==> src/rtl/reg_pipe.sv <==
// ----------------------------------------------------------------------------
// reg_pipe : elastic register pipeline of DEPTH stages, WIDTH bits per word.
//
// Each stage holds a data word and a valid bit. A stage advances when it is
// empty or when the stage downstream of it advances, so bubbles are squeezed
// out while the pipe is stalled. With out_ready held high the pipe moves one
// word per cycle and a word reaches out_valid DEPTH cycles after acceptance.
//
// Ports:
//   clk        : clock, all state updates on the rising edge
//   rst        : synchronous active-high reset (highest priority)
//   en         : global enable, 0 freezes all state
//   flush      : synchronous discard of every held word (priority over en)
//   in_data    : upstream word
//   in_valid   : upstream word present
//   in_ready   : pipe accepts a word this cycle
//   out_data   : final-stage word
//   out_valid  : final-stage word present
//   out_ready  : downstream accepts a word
//   count      : number of occupied stages (registered)
//
// Build option:
//   REG_PIPE_CLEAR_DATA_EN : when defined, rst and flush also zero every data
//                            register; otherwise only the valid bits clear.
// ----------------------------------------------------------------------------
module reg_pipe #(
    parameter int WIDTH = 32,
    parameter int DEPTH = 4
) (
    input  logic                       clk,
    input  logic                       rst,
    input  logic                       en,
    input  logic                       flush,
    input  logic [WIDTH-1:0]           in_data,
    input  logic                       in_valid,
    output logic                       in_ready,
    output logic [WIDTH-1:0]           out_data,
    output logic                       out_valid,
    input  logic                       out_ready,
    output logic [$clog2(DEPTH+1)-1:0] count
);

    localparam int CW = $clog2(DEPTH + 1);

    logic [WIDTH-1:0] data_r [DEPTH];
    logic [DEPTH-1:0] valid_r;
    logic [CW-1:0]    count_r;

    logic [DEPTH-1:0] adv_s;
    logic [DEPTH:0]   up_valid_s;
    logic [WIDTH-1:0] up_data_s [DEPTH];
    logic [DEPTH-1:0] valid_nxt_s;
    logic [DEPTH-1:0] load_s;
    logic             accept_s;
    logic             xfer_s;

    // Advance chain: a stage may take a new word if it is empty or its
    // downstream neighbour is itself advancing (last stage looks at out_ready).
    always_comb begin
        adv_s = {DEPTH{1'b0}};
        adv_s[DEPTH-1] = !valid_r[DEPTH-1] || out_ready;
        for (int i = DEPTH - 2; i >= 0; i--) begin
            adv_s[i] = !valid_r[i] || adv_s[i+1];
        end
    end

    // Upstream view of every stage: index i is what feeds stage i.
    always_comb begin
        up_valid_s   = {valid_r, in_valid};
        up_data_s[0] = in_data;
        for (int i = 1; i < DEPTH; i++) begin
            up_data_s[i] = data_r[i-1];
        end
    end

    // Next valid bits and data-load strobes; an advancing stage fed by an
    // empty upstream becomes a bubble and its data register is left alone.
    always_comb begin
        valid_nxt_s = valid_r;
        load_s      = {DEPTH{1'b0}};
        for (int i = 0; i < DEPTH; i++) begin
            if (adv_s[i]) begin
                valid_nxt_s[i] = up_valid_s[i];
                load_s[i]      = up_valid_s[i];
            end else begin
                valid_nxt_s[i] = valid_r[i];
                load_s[i]      = 1'b0;
            end
        end
    end

    // Handshake outputs; out_valid is also masked during flush so nothing
    // is handed downstream in the cycle its word is being discarded.
    always_comb begin
        in_ready  = en && !flush && adv_s[0];
        out_valid = en && !flush && valid_r[DEPTH-1];
        out_data  = data_r[DEPTH-1];
        count     = count_r;
        accept_s  = in_valid && in_ready;
        xfer_s    = out_valid && out_ready;
    end

    // Valid bits and occupancy counter: rst over flush over en.
    always_ff @(posedge clk) begin
        if (rst) begin
            valid_r <= {DEPTH{1'b0}};
            count_r <= {CW{1'b0}};
        end else if (flush) begin
            valid_r <= {DEPTH{1'b0}};
            count_r <= {CW{1'b0}};
        end else if (en) begin
            valid_r <= valid_nxt_s;
            case ({accept_s, xfer_s})
                2'b10:   count_r <= count_r + CW'(1'b1);
                2'b01:   count_r <= count_r - CW'(1'b1);
                default: count_r <= count_r;
            endcase
        end else begin
            valid_r <= valid_r;
            count_r <= count_r;
        end
    end

`ifdef REG_PIPE_CLEAR_DATA_EN
    // Stage data registers, zeroed by rst and flush.
    always_ff @(posedge clk) begin
        if (rst || flush) begin
            for (int i = 0; i < DEPTH; i++) begin
                data_r[i] <= {WIDTH{1'b0}};
            end
        end else if (en) begin
            for (int i = 0; i < DEPTH; i++) begin
                if (load_s[i]) begin
                    data_r[i] <= up_data_s[i];
                end
            end
        end
    end
`else
    // Stage data registers, not reset; the valid bits alone mark content.
    always_ff @(posedge clk) begin
        if (!rst && !flush && en) begin
            for (int i = 0; i < DEPTH; i++) begin
                if (load_s[i]) begin
                    data_r[i] <= up_data_s[i];
                end
            end
        end
    end
`endif

endmodule
==> config.mk <==
export PLATFORM = asap7
export DESIGN_NAME = reg_pipe
export DESIGN_NICKNAME = d
export VERILOG_FILES = /design/src/rtl/reg_pipe.sv
export SDC_FILE = /design/constraint.sdc
export NUM_CORES = 1
export LEC_CHECK = 0
export ABC_AREA = 1
export ABC_CLOCK_PERIOD_IN_PS = 469
export BUFFER_PORTS_ARGS = -buffer_cell BUFx3_ASAP7_75t_R
export CAP_MARGIN = 30
export CORE_MARGIN = 1
export CORE_UTILIZATION = 58
export CORNER = WC
export DETAILED_ROUTE_END_ITERATION = 8
export HOLD_SLACK_MARGIN = 2.0
export PLACE_DENSITY = 0.88
export SLEW_MARGIN = 20
export SYNTH_ARGS = -nofsm -noshare
export SYNTH_HDL_FRONTEND = slang
export SYNTH_SLANG_ARGS = --single-unit
==> constraint.sdc <==
# times in ps, capacitances in fF
create_clock -name clk -period 469 [get_ports clk]
set_input_delay 46.9 -clock clk [delete_from_list [all_inputs] [get_ports clk]]
set_output_delay 46.9 -clock clk [all_outputs]
set_load 1 [all_outputs]
# [Yosys cells after proc, flatten, opt, wreduce, memory -nomap -nowiden]
# Memories as Yosys holds them, arrays and structs flattened.
# Index checks and enable logic that the tools add are counted.
[op_classes] mux=17 n_reduce_logical=24 addsub=2 n_eq_ne=2
[ops] operator="1-bit two-way mux" count=16
[ops] operator="2-bit AND reduction" count=5
[ops] operator="1-bit logical AND" count=7
[ops] operator="1-bit zero test" count=6
[ops] operator="3-bit one-hot mux with 2 select lines" count=1
[ops] operator="1-bit logical OR" count=4
[ops] operator="3-bit by 1-bit adder with 3-bit output (second input constant)" count=1
[ops] operator="3-bit by 1-bit subtractor with 3-bit output (second input constant)" count=1
[ops] operator="2-bit by 1-bit == test with 1-bit output (second input constant)" count=1
[ops] operator="2-bit == test (second input constant)" count=1
[ops] operator="2-bit nonzero test" count=1
[ops] operator="2-bit OR reduction" count=1
[word_totals] reg_bits=7 word_cells=51 ram_bits=128 inputBits=38 n_memories=1
[mem_list] name="data_r" depth=4 width=32 rd=4 rd_ports_with_merged_regs=0 write_ports=4 line_no="45" text="logic [WIDTH-1:0] data_r [DEPTH];"

# [Longest topological paths before layout]
# Gate-level depths: netlist (run 1).
[logic_depth] ltp_word=10 mapped_depth=12 mapped_depth_nobuf=12

# [Least setup slack after synthesis (run 1)]
# No wires, ideal clock.
[synth_path] path_type="register to register" start="reg valid_r[3]" end="reg count_r[2], in the netlist count[2]" synth_period_minus_slack_ps=439.6 stages_incl_launch_ff=13 setup_slack_ps=29.4 arrival_time_ps=410.0 t_required_ps=439.4 cell_sequence="DFFHQNx1 NOR2x2 NAND3x1 OAI21x1 NOR2x1 NOR2x1 INVx1 FAx1 INVx1 AOI21x1 OAI21x1 NAND2x1 NOR2x1"
[synth_between] elab_chain_cells=10
[synth_rtl] item="start, declared" line_no="46" text="logic [DEPTH-1:0] valid_r;"
[synth_rtl] item="start signal, assigned" line_no="106" text="valid_r <= {DEPTH{1'b0}};"
[synth_rtl] item="start signal, assigned" line_no="109" text="valid_r <= {DEPTH{1'b0}};"
[synth_rtl] item="start signal, assigned" line_no="112" text="valid_r <= valid_nxt_s;"
[synth_rtl] item="1-bit zero test" line_no="61" text="adv_s[DEPTH-1] = !valid_r[DEPTH-1] || out_ready;"
[synth_rtl] item="1-bit logical OR" line_no="61"
[synth_rtl] item="1-bit logical OR (3 in a row)" line_no="63" text="adv_s[i] = !valid_r[i] || adv_s[i+1];"
[synth_rtl] item="1-bit logical AND" line_no="95" text="in_ready = en && !flush && adv_s[0];"
[synth_rtl] item="1-bit logical AND" line_no="99" text="accept_s = in_valid && in_ready;"
[synth_rtl] item="2-bit by 1-bit == test with 1-bit output or 2-bit == test (tied branches)" line_no="113" text="case ({accept_s, xfer_s})"
[synth_rtl] item="2-bit nonzero test (no source line)"
[synth_rtl] item="2-bit AND reduction (no source line)"
[synth_rtl] item="end signal, assigned" line_no="114" text="2'b10: count_r <= count_r + CW'(1'b1);"
[synth_rtl] item="end signal, assigned" line_no="115" text="2'b01: count_r <= count_r - CW'(1'b1);"
[synth_rtl] item="end signal, assigned" line_no="116" text="default: count_r <= count_r;"
[synth_rtl] item="end, declared" line_no="47" text="logic [CW-1:0] count_r;"
# Parallel ways exist; a longest one is shown, timed or not.
# A chain may end at the register's enable or synchronous reset.

# [Worst setup path in the final report (run 1)]
[layout_path] start="reg valid_r[2]" end="reg count_r[2], in the netlist count[2]"
[layout_between] elab_chain_cells=9
[layout_rtl] item="1-bit zero test (*)" line_no="63"
[layout_rtl] item="1-bit logical OR (*) (3 in a row)" line_no="63"
[layout_rtl] item="1-bit logical AND (*)" line_no="95"
[layout_rtl] item="1-bit logical AND (*)" line_no="99"
[layout_rtl] item="2-bit by 1-bit == test with 1-bit output or 2-bit == test (tied branches)" line_no="113"
[layout_rtl] item="2-bit nonzero test (no source line)"
[layout_rtl] item="2-bit AND reduction (no source line)"
# Every way passes the cells marked *; elsewhere a longest branch is shown, timed or not.

==> run_results.csv, run 1 <==
group,metric,value,unit
clock_tree,cts_tree,"done",
sta,fin_skew,7.40,ps
logic_synthesis,ys_seq_area_share,52.5,%
floorplanning,fp.dieW,13.4,um
detailed_routing,wl_per_cell,1.33,um
floorplanning,dieArea,179,um2
setup_path,cp_max_fo,3,
setup_path,cp-startpoint,"valid_r[2]",
clock_tree,cts.sinks,135,
logic_synthesis,syn_inst,571,
layout,fin_nets,752,
detailed_routing,wl,1070,um
clock_tree,h-tree-depth,4,
sta,setup-tns-final,0,ps
setup_path,critPathArrivalTime,544,ps
pwr,p_leak,1160,nW
logic_synthesis,async_flop_share,0,%
setup_path,crit_type,"flop to flop",
global_route,grt_pass1_wl,1840,um
setup_path,startpoint_type,"flop",
layout,n_antenna_cell,0,
outcome,status,"complete, no violations",
detailed_routing,drcViolationCount,0,
global_route,grtUsageTotal,7.90,%
detailed_routing,num_vias,4534,
setup_path,reg2reg_setup_slack,24,ps
layout,final_cells,806,
clock_tree,cts_root_buf,"BUFx4",
floorplanning,core_area,125,um2
place,numPortBuffers,74,
setup_path,worstSetupEndpointType,"flop",
sta,timing.fmax,2240,MHz
pwr,power-per-cell-area,7620,nW/um2
logic_synthesis,ys.warnings.count,1,
floorplanning,die_h,13.4,um
clock_tree,cts.clk_slew.worst_paths,22,ps
worst_hold_path,hold_path_class,"input pin to flop",
detailed_routing,wl_m2,409,um
logic_synthesis,synth_cell_types,25,
setup_path,worstReg2RegEnd,"count[2]",
logic_synthesis,ys.flop_type,"DFFHQNx1",
clock_tree,cts.path.max_buffers,2,
floorplanning,rows,41,
pwr,ir_worst_vdd,5370,uV
detailed_routing,antenna_left,0,
sta,setup_viol,0,
place,gp_congestion,0.518,
logic_synthesis,synth_seq_cells,135,
detailed_routing,vias_per_cell,5.63,
place,dp_hpwl,690,um
floorplanning,initial_core_util,60.0,%
logic_synthesis,syn-cell-area,74.9,um2
sta,slew_violations,0,
setup_path,cp_slowest_stage_delay,93,ps
floorplanning,num_io_pins,75,
setup_path,crit_required,567,ps
sta,slew_headroom,44.8,%
detailed_routing,wl_m4,71,um
sta,fin_crit,445,ps
logic_synthesis,syn_avg_cell_area,0.131,um2
global_route,grt_pass1_vias,4466,
setup_path,cp_cell_sequence,"INVx2 -> NAND3x1 -> OAI21x1 -> NOR2x1 -> NOR2x1 -> INVx1 -> FAx1 -> INVx1 -> AOI21x1 -> NOR3x1 -> NOR2x1",
clock_tree,cts_buffers,17,
setup_path,timing.rr.start,"valid_r[2]",
detailed_routing,m3_wirelength,535,um
layout,area_delta_synth_final,22.3,%
sta,rsz0062_at_grt,"no",
sta,hold_violations,0,
job,drv_cap,0,
place,dp_cells,704,
layout,drive_gt1_share,31.4,%
global_route,overflow,0,
detailed_routing,first_pass_iters,2,
clock_tree,clk-insertion-delay-late,122,ps
setup_path,crit_end,"count[2]",
sta,period_share,95.0,%
sta,tightest_slew,177,ps
detailed_routing,drtIter0Drc,118,
setup_path,critPathSlowestCell,"DFFHQNx1",
setup_path,ff2ff_path_depth,11,
logic_synthesis,syn_nets,610,
global_route,grt_start_max_net_pins,66,
setup_path,crit_top_cell,"NOR2x1",
[power breakdown]
| group | total (W) | internal (W) | switching, W | leakage, nW |
|---|---|---|---|---|
| Clock | 0.000267 | 0.000169 | 0.0000983 | 104 |
| Sequential | 0.000349 | 0.000325 | 0.0000234 | 420 |
| Combinational | 0.0000823 | 0.0000523 | 0.0000293 | 635 |
[cell usage in the layout, fill, tap and decap left out, drive strengths merged]
cell | netlist | final
OA21 | 32 | 32
AND2 | 4 | 4
AND3 | 3 | 3
OR2 | 1 | 1
NOR2 | 105 | 105
NOR3 | 2 | 2
XOR2 | 2 | 2
NAND3 | 3 | 3
AO32 | 2 | 2
NAND2 | 34 | 34
AOI21 | 3 | 3
OR4 | 1 | 1
BUF | 30 | 178
INV | 112 | 117
AO21 | 98 | 98
OAI21 | 2 | 2
FA | 1 | 1
DFFHQN | 135 | 135
OR3 | 1 | 1
[cells in the mapped netlist, types with 2 or more instances]
| cell | count | area share, % |
|---|---|---|
| DFFHQNx1 | 135 | 53 |
| INVx1 | 111 | 6.5 |
| NOR2x1 | 102 | 12 |
| AO21x1 | 98 | 11 |
| NAND2x1 | 34 | 4.0 |
| OA21x2 | 32 | 4.4 |
| BUFx2 | 13 | 1.3 |
| BUFx6f | 7 | 1.4 |
| BUFx3 | 5 | 0.58 |
| AND2x2 | 4 | 0.47 |
| AND3x1 | 3 | 0.35 |
| AOI21x1 | 3 | 0.47 |
| BUFx12f | 3 | 1.1 |
| NAND3x1 | 3 | 0.64 |
| NOR2x2 | 3 | 0.58 |
| AO32x1 | 2 | 0.31 |
| BUFx4f | 2 | 0.31 |
| NOR3x1 | 2 | 0.43 |
| OAI21x1 | 2 | 0.31 |
| XOR2x2 | 2 | 0.43 |
[area by class of cell]
| class | count | area (um2) |
|---|---|---|
| inverter | 112 | 4.93 |
| multi-input combinational | 294 | 27.2 |
| timing repair buffer | 153 | 12.5 |
| clock inverter | 5 | 0.365 |
| tap | 82 | 2.39 |
| fill | 599 | 33.3 |
| sequential | 135 | 39.4 |
| clock buffer | 25 | 4.84 |
[metal layers]
metal	vias up	track usage, %	part of all wire [%]
M6	0	0	0
M7	-	0	0
M1	2014	-	-
M3	174	16.2	50
M5	0	4.06	5.2
M2	2279	15.5	38
M4	67	3.13	6.6
[worst min-delay path by stage]
stage	start	to	slack, ps	depth (start not counted)
floorplan	in_data[10]	data_r[0][10]	64	1
global placement	en	valid_r[2]	87	2
detailed placement	in_data[19]	data_r[0][19]	88	2
CTS	in_data[31]	data_r[0][31]	7	4
global route	in_data[31]	data_r[0][31]	3	4
finish	in_data[31]	data_r[0][31]	11	4
[through the flow]
| step | total power [W] | cell area (um2) | worst slack [ps] | util (%) | hold WS, ps |
|---|---|---|---|---|---|
| finish | 0.000698 | 91.6 | 23.5 | 73.3 | 11.4 |
| global route | 0.000719 | 91.6 | 3.07 | 73.3 | 2.68 |
| CTS | 0.000702 | 91.6 | 15.9 | 73.3 | 7.34 |
| detailed placement | 0.000431 | 81.2 | 14.2 | 65.0 | 87.5 |
| global placement | 0.000429 | 81.2 | 31.8 | 65.0 | 86.6 |
| floorplan | 0.000418 | 74.9 | 29.4 | - | 64.0 |
[registers in the layout, summed over array words and instances (netlist names)]
name and count:
count 3, data_r 128, valid_r 4
[critical path, delay by kind of cell (launching register included)]
kind                       cells  cell delay [ps]
adders and majority gates      1               48
DFF                            1               93
and+or+nand+nor                5              135
AOI/OAI and AO/OA              2               67
buffers and inverters          3               78
[repair_timing]
action,4_1_cts,5_1_grt
setup buffers,0,0
endpoints found under the setup margin,0,1
resized for setup,0,1
hold buffers,72,0
hold endpoints to repair,39,0
[kinds of logic (layout without fill, tap and decap cells)]
logic type | Yosys count | in the layout | synth area share (%)
compound gates | 137 | 137 | 16.9
xor+xnor | 2 | 2 | 0.428
fa+ha+maj | 1 | 1 | 0.272
buf+inv | 142 | 295 | 11.1
flops | 135 | 135 | 52.5
simple gates | 154 | 154 | 18.7
Note: power is estimated with default switching activity, not from simulation.
==> inputs of run 2 (changes only) <==
--- a/config.mk
+++ b/config.mk
@@ -9,11 +9,15 @@
 export ABC_CLOCK_PERIOD_IN_PS = 469
 export BUFFER_PORTS_ARGS = -buffer_cell BUFx3_ASAP7_75t_R
 export CAP_MARGIN = 30
+export CELL_PAD_IN_SITES_DETAIL_PLACEMENT = 2
+export CELL_PAD_IN_SITES_GLOBAL_PLACEMENT = 2
+export CORE_ASPECT_RATIO = 1.2
 export CORE_MARGIN = 1
-export CORE_UTILIZATION = 58
+export CORE_UTILIZATION = 38
 export CORNER = WC
 export DETAILED_ROUTE_END_ITERATION = 8
 export HOLD_SLACK_MARGIN = 2.0
+export MAX_ROUTING_LAYER = M5
 export PLACE_DENSITY = 0.88
 export SLEW_MARGIN = 20
 export SYNTH_ARGS = -nofsm -noshare
==> run 2 against run 1 <==
Flip-flop and latch count did not move. Fmax fell by 7.0%. Clock-buffer cell count rose by 3. Wire length rose by 95%. Global-route usage rose by 3.7 points. Non-clock buffer count rose by 23. Critical endpoint unchanged. Register-to-register slack got worse by 33 ps. Clock power rose by 28%. The run now ends with setup timing unresolved. First-iteration DRC count fell by 42%. Cell count rose by 6.8%. Largest cell class unchanged. Combinational power rose by 12%. Die area rose by 44%.
==> run_results.csv, run 2 (synthesized netlist as in run 1, its figures left out) <==
group,metric,value,unit
setup_path,worstSetupEndpointType,"flop",
detailed_routing,wl,2090,um
sta,tightest_slew,136,ps
global_route,grt_start_max_net_pins,36,
floorplanning,die_h,17.4,um
layout,fin_nets,775,
clock_tree,cts.sinks,135,
sta,fin_skew,9.42,ps
sta,timing.fmax,2090,MHz
place,place_ws,7.66,ps
clock_tree,cts_root_buf,"BUFx4",
setup_path,cp_cell_sequence,"INVx1 -> AND3x1 -> INVx1 -> NOR2x1 -> INVx2 -> FAx1 -> BUFx3 -> AOI21x1 -> OAI21x1 -> NAND2x1 -> NOR2x1",
layout,final_area,96.0,um2
clock_tree,h-tree-depth,4,
clock_tree,cts_buffers,17,
layout,nFillCells,1251,
sta,fin_ws,-9.96,ps
global_route,grtUsageTotal,11.6,%
detailed_routing,drtIter0Drc,69,
floorplanning,num_io_pins,75,
outcome,failed_checks,"setup timing",
floorplanning,core_area,193,um2
sta,slew_headroom,57.5,%
sta,period_share,102,%
clock_tree,cts.clk_slew.worst_paths,25,ps
setup_path,startpoint_type,"flop",
pwr,power-per-cell-area,8190,nW/um2
place,dp_hpwl,972,um
setup_path,crit_type,"flop to flop",
global_route,grt_pass1_wl,2830,um
sta,hold_violations,0,
layout,final_common_cell,"DFFHQNx1",
detailed_routing,wl_per_cell,2.43,um
pwr,ir_worst_vdd,2360,uV
layout,n_antenna_cell,0,
layout,largest_reg_flops,128,
layout,area_delta_synth_final,28.1,%
job,drv_cap,0,
sta,slew_violations,0,
layout,final_cells,861,
layout,drive_gt1_share,34.2,%
floorplanning,dieArea,258,um2
sta,setup_viol,1,
floorplanning,fp.dieW,14.8,um
outcome,status,"complete, but fails checks",
setup_path,cp.buffers_inverters,4,
floorplanning,rows,56,
detailed_routing,antenna_left,0,
setup_path,critPathArrivalTime,585,ps
layout,top_register,"data_r",
setup_path,critPathSlowestCell,"DFFHQNx1",
place,dp_cells,749,
detailed_routing,vias_per_cell,5.94,
setup_path,cp_max_fo,3,
place,gp_congestion,0.537,
detailed_routing,drcViolationCount,0,
setup_path,cp_top_family,"buffers and inverters",
pwr,p_leak,1250,nW
place,numPortBuffers,74,
clock_tree,cts_tree,"done",
sta,hold_slack,9.85,ps
clock_tree,clk-insertion-delay-late,123,ps
place,placed_area,83.3,um2
layout,layout_common_cells,"DFFHQNx1, INVx1, NOR2x1",
clock_tree,cts.path.max_buffers,2,
floorplanning,initial_core_util,38.9,%
detailed_routing,first_pass_iters,4,
global_route,grt_pass1_vias,5369,
worst_hold_path,hold_path_class,"input pin to flop",
sta,rsz0062_at_grt,"yes",
setup_path,cp_slowest_stage_delay,106,ps
setup_path,crit_required,575,ps
detailed_routing,num_vias,5115,
sta,fin_crit,479,ps
global_route,overflow,0,
-- run 2: cell count changes in the layout (fill, tap and decap cells not counted), moves of 2 or more --
cell	delta
BUFx24	+3
INVx2	+2
INVx3	-3
BUFx2	+14
INVx1	-2
BUFx3	+7
INVx5	+2
-- run 2: what timing repair did --
action                     in CTS  in global routing
setup buffers                   0                  8
hold buffers                   72                  0
setup endpoints to repair       0                  2
hold endpoints to repair       39                  0
resized for setup               0                  5
-- run 2: per-stage QoR --
stage / utilization (%) / TNS [ps] / power (W)
floorplan: - / 0 / 0.000418
global placement: 43.2 / 0 / 0.000431
detailed placement: 43.2 / 0 / 0.000434
CTS: 49.4 / 0 / 0.000770
global route: 49.8 / -37.6 / 0.000800
finish: 49.8 / -9.96 / 0.000786
-- run 2: path summary, 6_finish.rpt --
path	start	end	slack, ps	cells after the start
max	valid_r[3]	count[2]	-10	11
min	in_data[4]	data_r[0][4]	10	4
max reg2reg	valid_r[3]	count[2]	-10	11
min reg2reg	data_r[2][5]	data_r[3][5]	92	2
-- run 2: cell type report --
type / count / area [um2] / share of cell area (%)
flip-flops and latches: 135 / 39.4 / 41.0
multi-input cells: 294 / 27.4 / 28.5
repair buffers: 176 / 14.4 / 15.0
clock buffers: 28 / 6.24 / 6.50
inverters: 112 / 4.96 / 5.17
well taps: 112 / 3.27 / 3.40
clock inverters: 4 / 0.350 / 0.365
-- run 2: per-layer routing --
metal | wire length, um | vias to the layer above | track usage, % | part of all wire (%)
M1 | - | 2061 | - | -
M2 | 775 | 2830 | 17.0 | 37
M3 | 1170 | 160 | 20.7 | 56
M4 | 75 | 64 | 2.50 | 3.6
M5 | 65 | 0 | 2.60 | 3.1
M6 | 0 | 0 | - | 0
M7 | 0 | - | - | 0
-- run 2: worst register-to-register path: stages (launching register included) --
cell,delay [ps]
DFFHQNx1,106
INVx1,37
AND3x1,63
INVx1,38
NOR2x1,32
INVx2,19
FAx1,43
BUFx3,43
AOI21x1,21
OAI21x1,27
NAND2x1,19
NOR2x1,16
-- run 2: where the power goes --
part           switching [W]  internal [W]  leakage, nW   total, W
combinational      0.0000388     0.0000529          691  0.0000924
clock               0.000118      0.000223          136   0.000341
sequential         0.0000279      0.000324          420   0.000353
total               0.000184      0.000600         1250   0.000786
